### src/rtl/score_counter.sv
// Purpose: two-digit BCD score counter driven by debounced up/down pulses, with clear and saturate/wrap limits.
// Latency: one clk_1khz edge from the first high cycle of a request to the updated score and flags.
// Backpressure: none; every cycle is sampled and each request pulse yields exactly one event.
module score_counter #(
  parameter int MAX_SCORE = 99,
  parameter bit WRAP_EN   = 1'b0
) (
  input  logic       clk_1khz,
  input  logic       rst_i,
  input  logic       count_up_i,
  input  logic       count_down_i,
  input  logic       clear_i,
  output logic [3:0] score_tens_o,
  output logic [3:0] score_ones_o,
  output logic       at_max_o,
  output logic       at_min_o,
  output logic       changed_o
);

  // Limit held as BCD digits so all score arithmetic stays digit-wise.
  localparam logic [3:0] MAX_TENS = 4'(MAX_SCORE / 10);
  localparam logic [3:0] MAX_ONES = 4'(MAX_SCORE % 10);

  logic       up_q;
  logic       dn_q;
  logic       up_evt;
  logic       dn_evt;
  logic [3:0] tens_q;
  logic [3:0] ones_q;
  logic [3:0] tens_d;
  logic [3:0] ones_d;
  logic       is_max;
  logic       is_min;

  assign up_evt       = count_up_i & ~up_q;
  assign dn_evt       = count_down_i & ~dn_q;
  assign is_max       = (tens_q == MAX_TENS) && (ones_q == MAX_ONES);
  assign is_min       = (tens_q == 4'd0) && (ones_q == 4'd0);
  assign score_tens_o = tens_q;
  assign score_ones_o = ones_q;

  // Next score: clear wins, coincident up/down cancel, otherwise BCD carry/borrow with limit handling.
  always_comb begin
    tens_d = tens_q;
    ones_d = ones_q;
    if (clear_i) begin
      tens_d = 4'd0;
      ones_d = 4'd0;
    end else if (up_evt && !dn_evt) begin
      if (is_max) begin
        if (WRAP_EN) begin
          tens_d = 4'd0;
          ones_d = 4'd0;
        end
      end else if (ones_q == 4'd9) begin
        ones_d = 4'd0;
        tens_d = tens_q + 4'd1;
      end else begin
        ones_d = ones_q + 4'd1;
      end
    end else if (dn_evt && !up_evt) begin
      if (is_min) begin
        if (WRAP_EN) begin
          tens_d = MAX_TENS;
          ones_d = MAX_ONES;
        end
      end else if (ones_q == 4'd0) begin
        ones_d = 4'd9;
        tens_d = tens_q - 4'd1;
      end else begin
        ones_d = ones_q - 4'd1;
      end
    end
  end

  // Register edge-detect history, score digits and the derived flags; edge history resets high
  // so a request already asserted at reset release is ignored until it falls and rises again.
  always_ff @(posedge clk_1khz) begin
    if (rst_i) begin
      up_q      <= 1'b1;
      dn_q      <= 1'b1;
      tens_q    <= 4'd0;
      ones_q    <= 4'd0;
      at_max_o  <= 1'b0;
      at_min_o  <= 1'b1;
      changed_o <= 1'b0;
    end else begin
      up_q      <= count_up_i;
      dn_q      <= count_down_i;
      tens_q    <= tens_d;
      ones_q    <= ones_d;
      at_max_o  <= (tens_d == MAX_TENS) && (ones_d == MAX_ONES);
      at_min_o  <= (tens_d == 4'd0) && (ones_d == 4'd0);
      changed_o <= (tens_d != tens_q) || (ones_d != ones_q);
    end
  end

endmodule

### config.mk
export PLATFORM = asap7
export DESIGN_NAME = score_counter
export DESIGN_NICKNAME = d
export VERILOG_FILES = /design/src/rtl/score_counter.sv
export SDC_FILE = /design/constraint.sdc
export NUM_CORES = 1
export LEC_CHECK = 0
export BUFFER_PORTS_ARGS = -buffer_cell BUFx2_ASAP7_75t_R
export CORE_MARGIN = 1
export CORE_UTILIZATION = 60
export CORNER = TC
export CTS_BUF_LIST = BUFx8_ASAP7_75t_R
export DETAILED_ROUTE_END_ITERATION = 8
export PLACE_DENSITY = 0.91
export SYNTH_ARGS = -nofsm -noshare
export SYNTH_HDL_FRONTEND = slang
export SYNTH_SLANG_ARGS = --single-unit
### constraint.sdc
# times in ps, capacitances in fF
create_clock -name clk_1khz -period 520 [get_ports clk_1khz]
set_clock_uncertainty 10 [all_clocks]
set_input_delay 26 -clock clk_1khz [delete_from_list [all_inputs] [get_ports clk_1khz]]
set_output_delay 26 -clock clk_1khz [all_outputs]
set_load 3 [all_outputs]
Yosys cells after proc, flatten, opt, wreduce, memory -nomap -nowiden
Cells that the tools add are included.
- word-level logic and storage cells: 48
- flip-flop bits (word level): 13
- output and inout port bits: 11
- input port bits: 5
- reduce and logical (&&, ||, !) cells: 13
- mux-type cells: 14
- bitwise operators: 4
- equality and inequality tests: 6
- add/sub/neg operators: 4
- operator list (kind ; number):
    2-to-1 mux 4 bit ; 14
    equality test 4 bit (second input constant) ; 4
    logical NOT 4 bit ; 4
    adder 4 x 1 -> 4 bit (second input constant) ; 2
    != test 4 bit ; 2
    subtractor 4 x 1 -> 4 bit (second input constant) ; 2
    logical AND 1 bit ; 6
    bitwise AND 1 bit ; 2
    logical NOT 1 bit ; 2
    inverter 1 bit ; 2
    logical OR 1 bit ; 1

Longest topological paths before layout
Gate-level depths: netlist of run 1.
- word-level depth: 9
- mapped depth: 8
- gate-level depth less buffers: 7

Worst setup path before layout of run 1
No wires, ideal clock.
- path type: register to register
- start point: register ones_q[0] (netlist: score_ones_o[0])
- end point: register at_max_o
- path buffers: 1
- period minus slack after synthesis: 347.4 ps
- slack: 172.6 ps
- library setup time: 20.1 ps
- data arrival time: 317.2 ps
- data required time: 489.9 ps
- stages on the path, launching flop included: 8
- cell sequence: DFFHQNx1 > BUFx6f > OR5x1 > OR4x2 > XNOR2x2 > AND2x2 > AND5x1 > AND3x2
- cells in the longest elaborated chain, start to end: 8
- elaborated cells between the ends (all ways): 23
- those cells by class: 2 x add/sub; 3 x eq/ne; 14 x mux; 4 x reduce/logical
- RTL lines (what ; RTL line ; RTL):
    from (decl) ; 29 ; logic [3:0] ones_q;
    from (signal assigned) ; 91 ; ones_q <= ones_d;
    subtractor 4 x 1 -> 4 bit / logical NOT 4 bit (equally long branches) ; 71, 38, 67 ;
    2-to-1 mux 4 bit / logical AND 1 bit (equally long branches) ; 67, 38 ;
    2-to-1 mux 4 bit ; 62 ; if (is_min) begin
    2-to-1 mux 4 bit ; 61 ; end else if (dn_evt && !up_evt) begin
    2-to-1 mux 4 bit ; 49 ; end else if (up_evt && !dn_evt) begin
    2-to-1 mux 4 bit ; 46 ; if (clear_i) begin
    equality test 4 bit ; 92 ; at_max_o <= (tens_d == MAX_TENS) && (ones_d == MAX_ONES);
    logical AND 1 bit * ; 92 ;
    to (signal assigned) ; 92 ;
    to (decl) ; 15 ; output logic at_max_o,
Every way passes the cells marked *; elsewhere a longest branch is shown, timed or not.
A chain may end at the register's enable or synchronous reset.

Final worst setup path of run 1
- start point: register ones_q[1] (netlist: score_ones_o[1])
- end point: register at_max_o
Same word-level chain as after synthesis.

==> impl_metrics.py, run 1 <==
metrics = {
    "status": {
        "status": "finished with violations",
        "violations": "hold timing",
    },
    "worst_setup_path": {
        "critPathMaxStageDelay_ps": 87,
        "worstPathRequired_ps": 542,
        "crit_family": "simple AND/OR/NAND/NOR gates",
        "cp_slowest_cell": "DFFHQNx1",
        "crit_fanout": 11,
        "cp-start-kind": "flip-flop",
        "crit_buf_inv": 1,
        "worstSetupEndpointType": "flip-flop",
        "path_cells": "INVx2 > OR5x1 > OR4x2 > XNOR2x2 > AND2x2 > AND5x1 > AND3x2",
        "cp.arrival_ps": 403,
        "worstSetupPathType": "flip-flop to flip-flop",
    },
    "floorplan": {
        "die_h_um": 7.29,
        "rows": 19,
        "boundaryPins": 16,
        "die_x_um": 7.29,
        "core_area_um2": 26.9,
        "die-area_um2": 53.1,
        "start_util_pct": 62.4,
    },
    "synthesis": {
        "synthCells": 141,
        "synth_top_area_cell": "DFFHQNx1",
        "yosysWarnings": 1,
        "synthesis.area_um2": 16.8,
        "yosys-top-cells-area": "DFFHQNx1 23%, NAND2x1 6.8%, OA21x2 6.7%",
        "syn_nets": 146,
        "yosysTopAreaCellShare_pct": 22.6,
        "ys_types": 35,
        "syn_avg_cell_area_um2": 0.119,
        "ys_seq_elements": 13,
        "yosysSeqAreaShare_pct": 22.6,
    },
    "route": {
        "vias": 1364,
        "drt-total-wl_um": 320,
        "wl_per_cell_um": 1.68,
        "via_per_inst": 7.14,
        "m3_length_um": 162,
        "wl_m4_um": 44,
        "first_pass_iters": 4,
        "top_layer": "M5",
        "drt_iter0_drc": 71,
        "wl_m2_um": 104,
        "drc": 0,
        "antenna_left": 0,
    },
    "clocking": {
        "cts_buffers": 3,
        "cts_sinks": 13,
        "cts-root-buf": "BUFx8",
        "cts_tree": "done",
        "postCtsSetupBuffers": 0,
        "ctsHoldBuffers": 0,
        "clk_path_buf_depth": 2,
        "clk_pin_slew_ps": 12,
        "cts_resized": 0,
        "insertion_delay_ps": 43,
        "cts.htree.levels": 1,
    },
    "final_layout": {
        "utilization_pct": 69.7,
        "antennaDiodeCount": 0,
        "num-nets-final": 159,
        "syn_to_final_growth_pct": 11.7,
        "num-fill-cells": 141,
        "drive_gt1_share_pct": 43.1,
        "layout_common_cells": "15 x BUFx2, 13 x INVx1, 13 x NAND2x1, 13 x DFFHQNx1, 11 x OA21x2",
        "final_common_cell": "BUFx2",
    },
    "grt": {
        "grt_overflow": 0,
        "grt_pass1_vias": 1283,
        "grt_max_degree": 17,
        "grtUsageTotal_pct": 7.79,
        "grt_pass1_wl_um": 532,
    },
    "placement": {
        "place_congestion": 0.501,
        "port_buffers": 15,
        "place_hpwl_um": 251,
    },
    "timing": {
        "worst_pin_slew_ps": 101,
        "holdWs_ps": -0.145,
        "slew_headroom_pct": 68.5,
        "max_freq_mhz": 2620,
        "min_period_ps": 381,
        "rsz0062_at_grt": "no",
        "hold_viol_final": 1,
        "setup_violations": 0,
        "slew_viol_final": 0,
        "setup_tns_ps": 0,
        "min_period_over_period_pct": 73.3,
    },
    "worst_hold_path": {
        "hold_path.class": "input port to flip-flop",
    },
    "pwr": {
        "vdd_drop_max_mv": 2.74,
        "leakage_uw": 0.0185,
        "powerDensity_nw_per_um2": 4040,
    },
    "run": {
        "max-cap-violations": 0,
    },
}
## final timing paths
check,from,end,slack (ps),cells past startpoint
max reg2reg,score_ones_o[1],at_max_o,139,7
min,count_up_i,up_q,-0.1,2
max,score_ones_o[1],at_max_o,139,7
min reg2reg,score_tens_o[2],score_tens_o[2],95,3
## worst reg2reg max path, stage by stage, from the launching register on
cell      delay, ps
DFFHQNx1         87
INVx2            28
OR5x1            69
OR4x2            54
XNOR2x2          35
AND2x2           21
AND5x1           39
AND3x2           28
## metal layers
| metal | vias up | track usage [%] |
|---|---|---|
| M3 | 100 | 16.4 |
| M6 | 0 | 0 |
| M4 | 13 | 3.74 |
| M2 | 719 | 16.1 |
| M5 | 0 | 1.66 |
| M7 | - | 0 |
| M1 | 532 | - |
## area by class of cell
type | count | area, um^2 | area share [%]
Tap cell | 38 | 1.11 | 5.92
Multi-Input combinational cell | 104 | 11.3 | 60.4
Inverter | 17 | 0.860 | 4.60
Sequential cell | 13 | 3.79 | 20.2
Timing Repair Buffer | 15 | 1.09 | 5.84
Clock buffer | 3 | 0.525 | 2.80
Clock inverter | 1 | 0.0437 | 0.234
## kinds of logic (layout without fill, tap and decap cells)
| logic type | Yosys count | count (layout) | synth area share (%) |
|---|---|---|---|
| AND/OR/NAND/NOR | 61 | 61 | 35.0 |
| AO/OA/AOI/OAI | 37 | 37 | 26.5 |
| buffers and inverters | 24 | 36 | 10.0 |
| flip-flops | 13 | 13 | 22.6 |
| XOR/XNOR | 6 | 6 | 5.91 |
## Yosys cell counts (all sizes together)
library cell,n
DFFHQN,13
OR5,2
NOR3,2
AND5,2
AO21,7
OR4,8
AO221,4
AOI21,1
OA21,11
AND4,3
OA33,2
AND2,8
AND3,6
XNOR2,5
NAND2,13
BUF,7
OA211,8
XOR2,1
NOR2,5
OR2,4
INV,17
OR3,8
AOI22,1
AO31,2
AOI211,1
## through the flow
stage	total power [uW]	cells	area [um^2]	setup slack, ps
floorplan	44.3	141	16.8	173
global placement	46.4	187	18.2	143
detailed placement	46.5	187	18.2	138
CTS	75.8	191	18.7	143
global route	77.6	191	18.7	133
finish	75.7	191	18.7	139
## report_power, final
group          switching (uW)  internal [uW]  total, uW
registers               0.957           31.0       31.9
logic                    7.19           6.64       13.8
clock network            10.0           19.9       29.9
## registers in the layout, indices dropped and copies added (netlist names)
register	flops
at_max_o	1
at_min_o	1
changed_o	1
dn_q	1
score_ones_o	4
score_tens_o	4
up_q	1
No activity file was read; power rests on OpenSTA's default activity.
==> inputs of run 2 (changes only) <==
clock period = 380 ps   (was 520 ps; I/O delays follow)
==> run 2 against run 1 <==
Net effect: highest routed layer unchanged; maximum frequency up 9.1%; non-clock buffer count rose by 7; first-iteration DRC count decreased by 39%; critical path type unchanged; the flow now finishes without violations; count of clock-buffer cells in the layout stayed put; worst hold slack improved by 4.4 ps; sequential share of layout area fell by 0.61 points; final cell count rose by 3.7%; flip-flop and latch count stayed put.
==> impl_metrics.py, run 2 (same netlist as run 1, synthesis figures left out) <==
metrics = {
    "status": {
        "status": "completed",
    },
    "final_layout": {
        "antennaDiodeCount": 0,
        "drive_gt1_share_pct": 45.6,
        "syn_to_final_growth_pct": 15.1,
        "num-nets-final": 166,
        "design_area_um2": 19.3,
        "final_common_cell": "BUFx2",
        "layout_common_cells": "17 x BUFx2, 13 x INVx1, 13 x NAND2x1, 13 x DFFHQNx1, 11 x OA21x2",
    },
    "clocking": {
        "cts_sinks": 13,
        "clk_path_buf_depth": 2,
        "cts_buffers": 3,
        "cts_tree": "done",
        "cts-root-buf": "BUFx8",
        "postCtsSetupBuffers": 0,
        "cts.htree.levels": 1,
        "ctsHoldBuffers": 2,
        "insertion_delay_ps": 43,
        "cts_resized": 0,
        "clk_pin_slew_ps": 13,
    },
    "pwr": {
        "vdd_drop_max_mv": 3.75,
        "fin_total_pwr_uw": 105,
        "leakage_uw": 0.0196,
        "powerDensity_nw_per_um2": 5450,
    },
    "floorplan": {
        "die_x_um": 7.29,
        "die_h_um": 7.29,
        "start_util_pct": 62.4,
        "core_area_um2": 26.9,
        "rows": 19,
        "die-area_um2": 53.1,
        "boundaryPins": 16,
    },
    "timing": {
        "hold_viol_final": 0,
        "slew_viol_final": 0,
        "worst_pin_slew_ps": 74.8,
        "setup_tns_ps": 0,
        "max_freq_mhz": 2860,
        "min_period_ps": 350,
        "holdWs_ps": 4.30,
        "slew_headroom_pct": 76.6,
        "rsz0062_at_grt": "no",
        "setup_violations": 0,
        "min_period_over_period_pct": 92.0,
    },
    "placement": {
        "detailed_place.area_um2": 18.6,
        "place_hpwl_um": 281,
        "port_buffers": 15,
        "place_congestion": 0.511,
    },
    "worst_hold_path": {
        "worst_hold_path.endpoint": "score_ones_o[3]",
        "hold_path.class": "input port to flip-flop",
        "min_from": "rst_i",
        "hold_depth": 2,
    },
    "route": {
        "vias": 1337,
        "wl_per_cell_um": 1.79,
        "drt_iter0_drc": 43,
        "drc": 0,
        "drt-total-wl_um": 355,
        "first_pass_iters": 3,
        "antenna_left": 0,
        "via_per_inst": 6.75,
    },
    "grt": {
        "grt_overflow": 0,
        "grt_max_degree": 17,
        "grtUsageTotal_pct": 9.05,
        "grt_pass1_vias": 1364,
        "grt_pass1_wl_um": 603,
    },
    "worst_setup_path": {
        "worstSetupPathType": "flip-flop to flip-flop",
        "worstSetupEndpointType": "flip-flop",
        "worstPathRequired_ps": 411,
        "cp-start-kind": "flip-flop",
        "cp.arrival_ps": 380,
        "regToRegSetupSlack_ps": 30,
        "timing.rr.end": "changed_o",
        "r2r_cells": 8,
        "r2r_start": "score_ones_o[2]",
        "crit_fanout": 6,
    },
    "run": {
        "max-cap-violations": 0,
    },
}
==> run 2: worst max-delay path, cell delays in order (launching register included) <==
cell      delay (ps)
DFFHQNx1          77
BUFx3             35
AND4x1            31
AND3x1            33
AO21x1            22
AO221x1           37
XNOR2x2           40
OR4x1             37
OA21x2            24
==> run 2: how the worst max path moves through the flow <==
stage	from	endpoint	slack, ps	cells after the start
2_1_floorplan	score_ones_o[0]	at_max_o	33	7
3_3_place_gp	score_ones_o[0]	at_max_o	31	6
3_5_place_dp	score_ones_o[0]	at_max_o	28	6
4_1_cts	score_ones_o[2]	changed_o	31	8
5_1_grt	score_ones_o[2]	changed_o	23	8
6_report	score_ones_o[2]	changed_o	30	8
==> run 2: through the flow <==
step                setup WS, ps  utilization [%]  instances
floorplan                   32.6                -        141
global placement            31.1             69.2        192
detailed placement          28.3             69.2        192
CTS                         30.9             71.8        198
global route                23.0             71.8        198
finish                      30.5             71.8        198
==> run 2: final cells by class <==
class	count	area, um^2
repair buffers	22	1.68
clock inverters	1	0.0437
fillers	139	7.57
clock buffers	3	0.525
well taps	38	1.11
inverters	17	0.860
multi-input cells	104	11.3
flip-flops and latches	13	3.79
==> run 2: per-layer routing <==
metal | vias to the layer above | routed length [um] | part of all wire (%) | global-route usage (%)
M7 | - | 0 | 0 | 0
M6 | 0 | 0 | 0 | 0
M5 | 0 | 12 | 3.4 | 2.74
M4 | 10 | 34 | 9.6 | 3.01
M3 | 80 | 190 | 54 | 20.7
M1 | 545 | - | - | -
M2 | 702 | 118 | 33 | 17.2
==> run 2: where the power goes <==
group | total, uW | switching, uW | internal [uW]
clock network | 41.9 | 14.6 | 27.2
logic | 19.9 | 10.3 | 9.60
registers | 43.4 | 1.10 | 42.3
==> inputs of run 3 (changes only) <==
BUFFER_PORTS_ARGS = -buffer_cell BUFx4_ASAP7_75t_R   (was -buffer_cell BUFx2_ASAP7_75t_R)
clock period = 450 ps   (was 380 ps; I/O delays follow)
==> run 3 against run 2 <==
Net effect: final cell count fell by 3.0%; setup slack gained 51 ps; critical path depth fell by 1; maximum frequency down 5.0%; die area is the same; combinational power fell by 15%; total power fell by 16%; sequential power shrank 15%; first-iteration DRC count stayed put.
==> impl_metrics.py, run 3 (same netlist as run 1, synthesis figures left out) <==
metrics = {
    "timing": {
        "setup_violations": 0,
        "min_period_ps": 368,
        "max_freq_mhz": 2720,
        "hold_viol_final": 0,
        "min_period_over_period_pct": 81.8,
        "worst_pin_slew_ps": 100,
        "setup_tns_ps": 0,
        "rsz0062_at_grt": "no",
        "slew_headroom_pct": 68.8,
        "slew_viol_final": 0,
    },
    "pwr": {
        "intPower_uw": 67.2,
        "p_sw_uw": 20.8,
        "seqPwrFrac_pct": 41.9,
        "powerDensity_nw_per_um2": 4570,
        "clkPwrFrac_pct": 38.9,
        "leakage_uw": 0.0199,
        "vdd_drop_max_mv": 3.81,
        "fin_total_pwr_uw": 88.0,
        "swShare_pct": 23.6,
        "combPwrFrac_pct": 19.2,
    },
    "grt": {
        "grt_pass1_vias": 1213,
        "grtUsageTotal_pct": 8.21,
        "grt_max_degree": 17,
        "grt_overflow": 0,
        "grt_pass1_wl_um": 556,
    },
    "worst_setup_path": {
        "regToRegSetupSlack_ps": 82,
        "r2r_cells": 7,
        "worstSetupEndpointType": "flip-flop",
        "timing.rr.end": "at_max_o",
        "path_cells": "INVx5 > OR5x1 > OR4x2 > XNOR2x2 > AND2x2 > AND5x1 > AND3x2",
        "r2r_start": "score_ones_o[2]",
        "cp-startpoint": "score_ones_o[2]",
        "cp-start-kind": "flip-flop",
        "cp.arrival_ps": 389,
        "worstPathRequired_ps": 471,
        "path_depth": 7,
        "crit_family": "simple AND/OR/NAND/NOR gates",
        "crit_fanout": 10,
        "critPathMaxStageDelay_ps": 92,
        "cp_slowest_cell": "DFFHQNx1",
        "endpoint": "at_max_o",
        "crit_buf_inv": 1,
        "worstSetupPathType": "flip-flop to flip-flop",
    },
    "floorplan": {
        "start_util_pct": 62.4,
        "core_area_um2": 26.9,
        "rows": 19,
        "die_x_um": 7.29,
        "die_h_um": 7.29,
        "boundaryPins": 16,
        "die-area_um2": 53.1,
    },
    "clocking": {
        "cts.htree.levels": 1,
        "postCtsSetupBuffers": 0,
        "insertion_delay_ps": 43,
        "ctsHoldBuffers": 0,
        "cts_resized": 0,
        "clk_path_buf_depth": 2,
        "cts-root-buf": "BUFx8",
        "clk_pin_slew_ps": 12,
        "cts_sinks": 13,
        "cts_buffers": 3,
        "cts_tree": "done",
    },
    "run": {
        "max-cap-violations": 0,
    },
    "route": {
        "antenna_left": 0,
        "drt-total-wl_um": 332,
        "wl_per_cell_um": 1.73,
        "drt_iter0_drc": 43,
        "wl_m2_um": 114,
        "m3_length_um": 179,
        "vias": 1349,
        "wl_m4_um": 34,
        "first_pass_iters": 3,
        "drc": 0,
        "via_per_inst": 7.03,
    },
    "final_layout": {
        "layout_common_cells": "15 x BUFx4, 13 x INVx1, 13 x NAND2x1, 13 x DFFHQNx1, 11 x OA21x2",
        "final_common_cell": "BUFx4",
        "num-fill-cells": 146,
        "drive_gt1_share_pct": 43.5,
        "utilization_pct": 71.6,
        "antennaDiodeCount": 0,
        "num-nets-final": 160,
        "syn_to_final_growth_pct": 14.8,
    },
    "worst_hold_path": {
        "hold_path.class": "input port to flip-flop",
    },
    "status": {
        "status": "completed",
    },
    "placement": {
        "place_congestion": 0.507,
        "port_buffers": 15,
        "place_hpwl_um": 271,
    },
}
==> run 3: worst reg2reg max path, stage by stage (launching register included) <==
cell and delay, ps:
DFFHQNx1 92, INVx5 19, OR5x1 60, OR4x2 54, XNOR2x2 34, AND2x2 20
AND5x1 39, AND3x2 28
==> run 3: power by group through the flow <==
stage          clock [uW]  sequential (uW)  combinational, uW
2_1_floorplan           0             37.1               14.1
3_3_place_gp            0             37.7               16.7
3_5_place_dp            0             37.7               16.8
4_1_cts              34.5             36.9               16.9
5_1_grt              35.7             36.9               17.5
6_report             34.3             36.9               16.9
==> run 3: metal layers <==
metal | up-vias | part of all wire (%) | global-route usage [%]
M1 | 534 | - | -
M2 | 715 | 34 | 16.7
M3 | 91 | 54 | 18.5
M4 | 9 | 10 | 3.41
M5 | 0 | 1.2 | 0.914
M6 | 0 | 0 | 0
M7 | - | 0 | 0
==> run 3: layout make-up <==
cell class,count,area (um^2),share of cell area [%]
Tap cell,38,1.11,5.76
Clock inverter,1,0.0437,0.227
Inverter,17,0.860,4.47
Multi-Input combinational cell,104,11.3,58.7
Clock buffer,3,0.525,2.73
Timing Repair Buffer,16,1.62,8.41
Sequential cell,13,3.79,19.7
==> run 3: stage by stage <==
| stage | cells | instance area (um^2) | worst slack (ps) | hold slack, ps |
|---|---|---|---|---|
| after global routing | 192 | 19.2 | 74.7 | 2.97 |
| after global placement | 188 | 18.7 | 85.4 | 48.1 |
| after detailed placement | 188 | 18.7 | 79.9 | 48.2 |
| after floorplan | 141 | 16.8 | 103 | 9.28 |
| after CTS | 192 | 19.2 | 84.2 | 2.07 |
| final | 192 | 19.2 | 81.9 | 2.21 |
==> run 3: worst min path at each step <==
stage                     slack, ps  cells after the start              end  start
after floorplan                   9                      1  score_ones_o[0]  rst_i
after global placement           48                      2  score_tens_o[0]  rst_i
after detailed placement         48                      2  score_tens_o[1]  rst_i
after CTS                         2                      2  score_ones_o[0]  rst_i
after global routing              3                      2  score_tens_o[1]  rst_i
final                             2                      2  score_ones_o[0]  rst_i
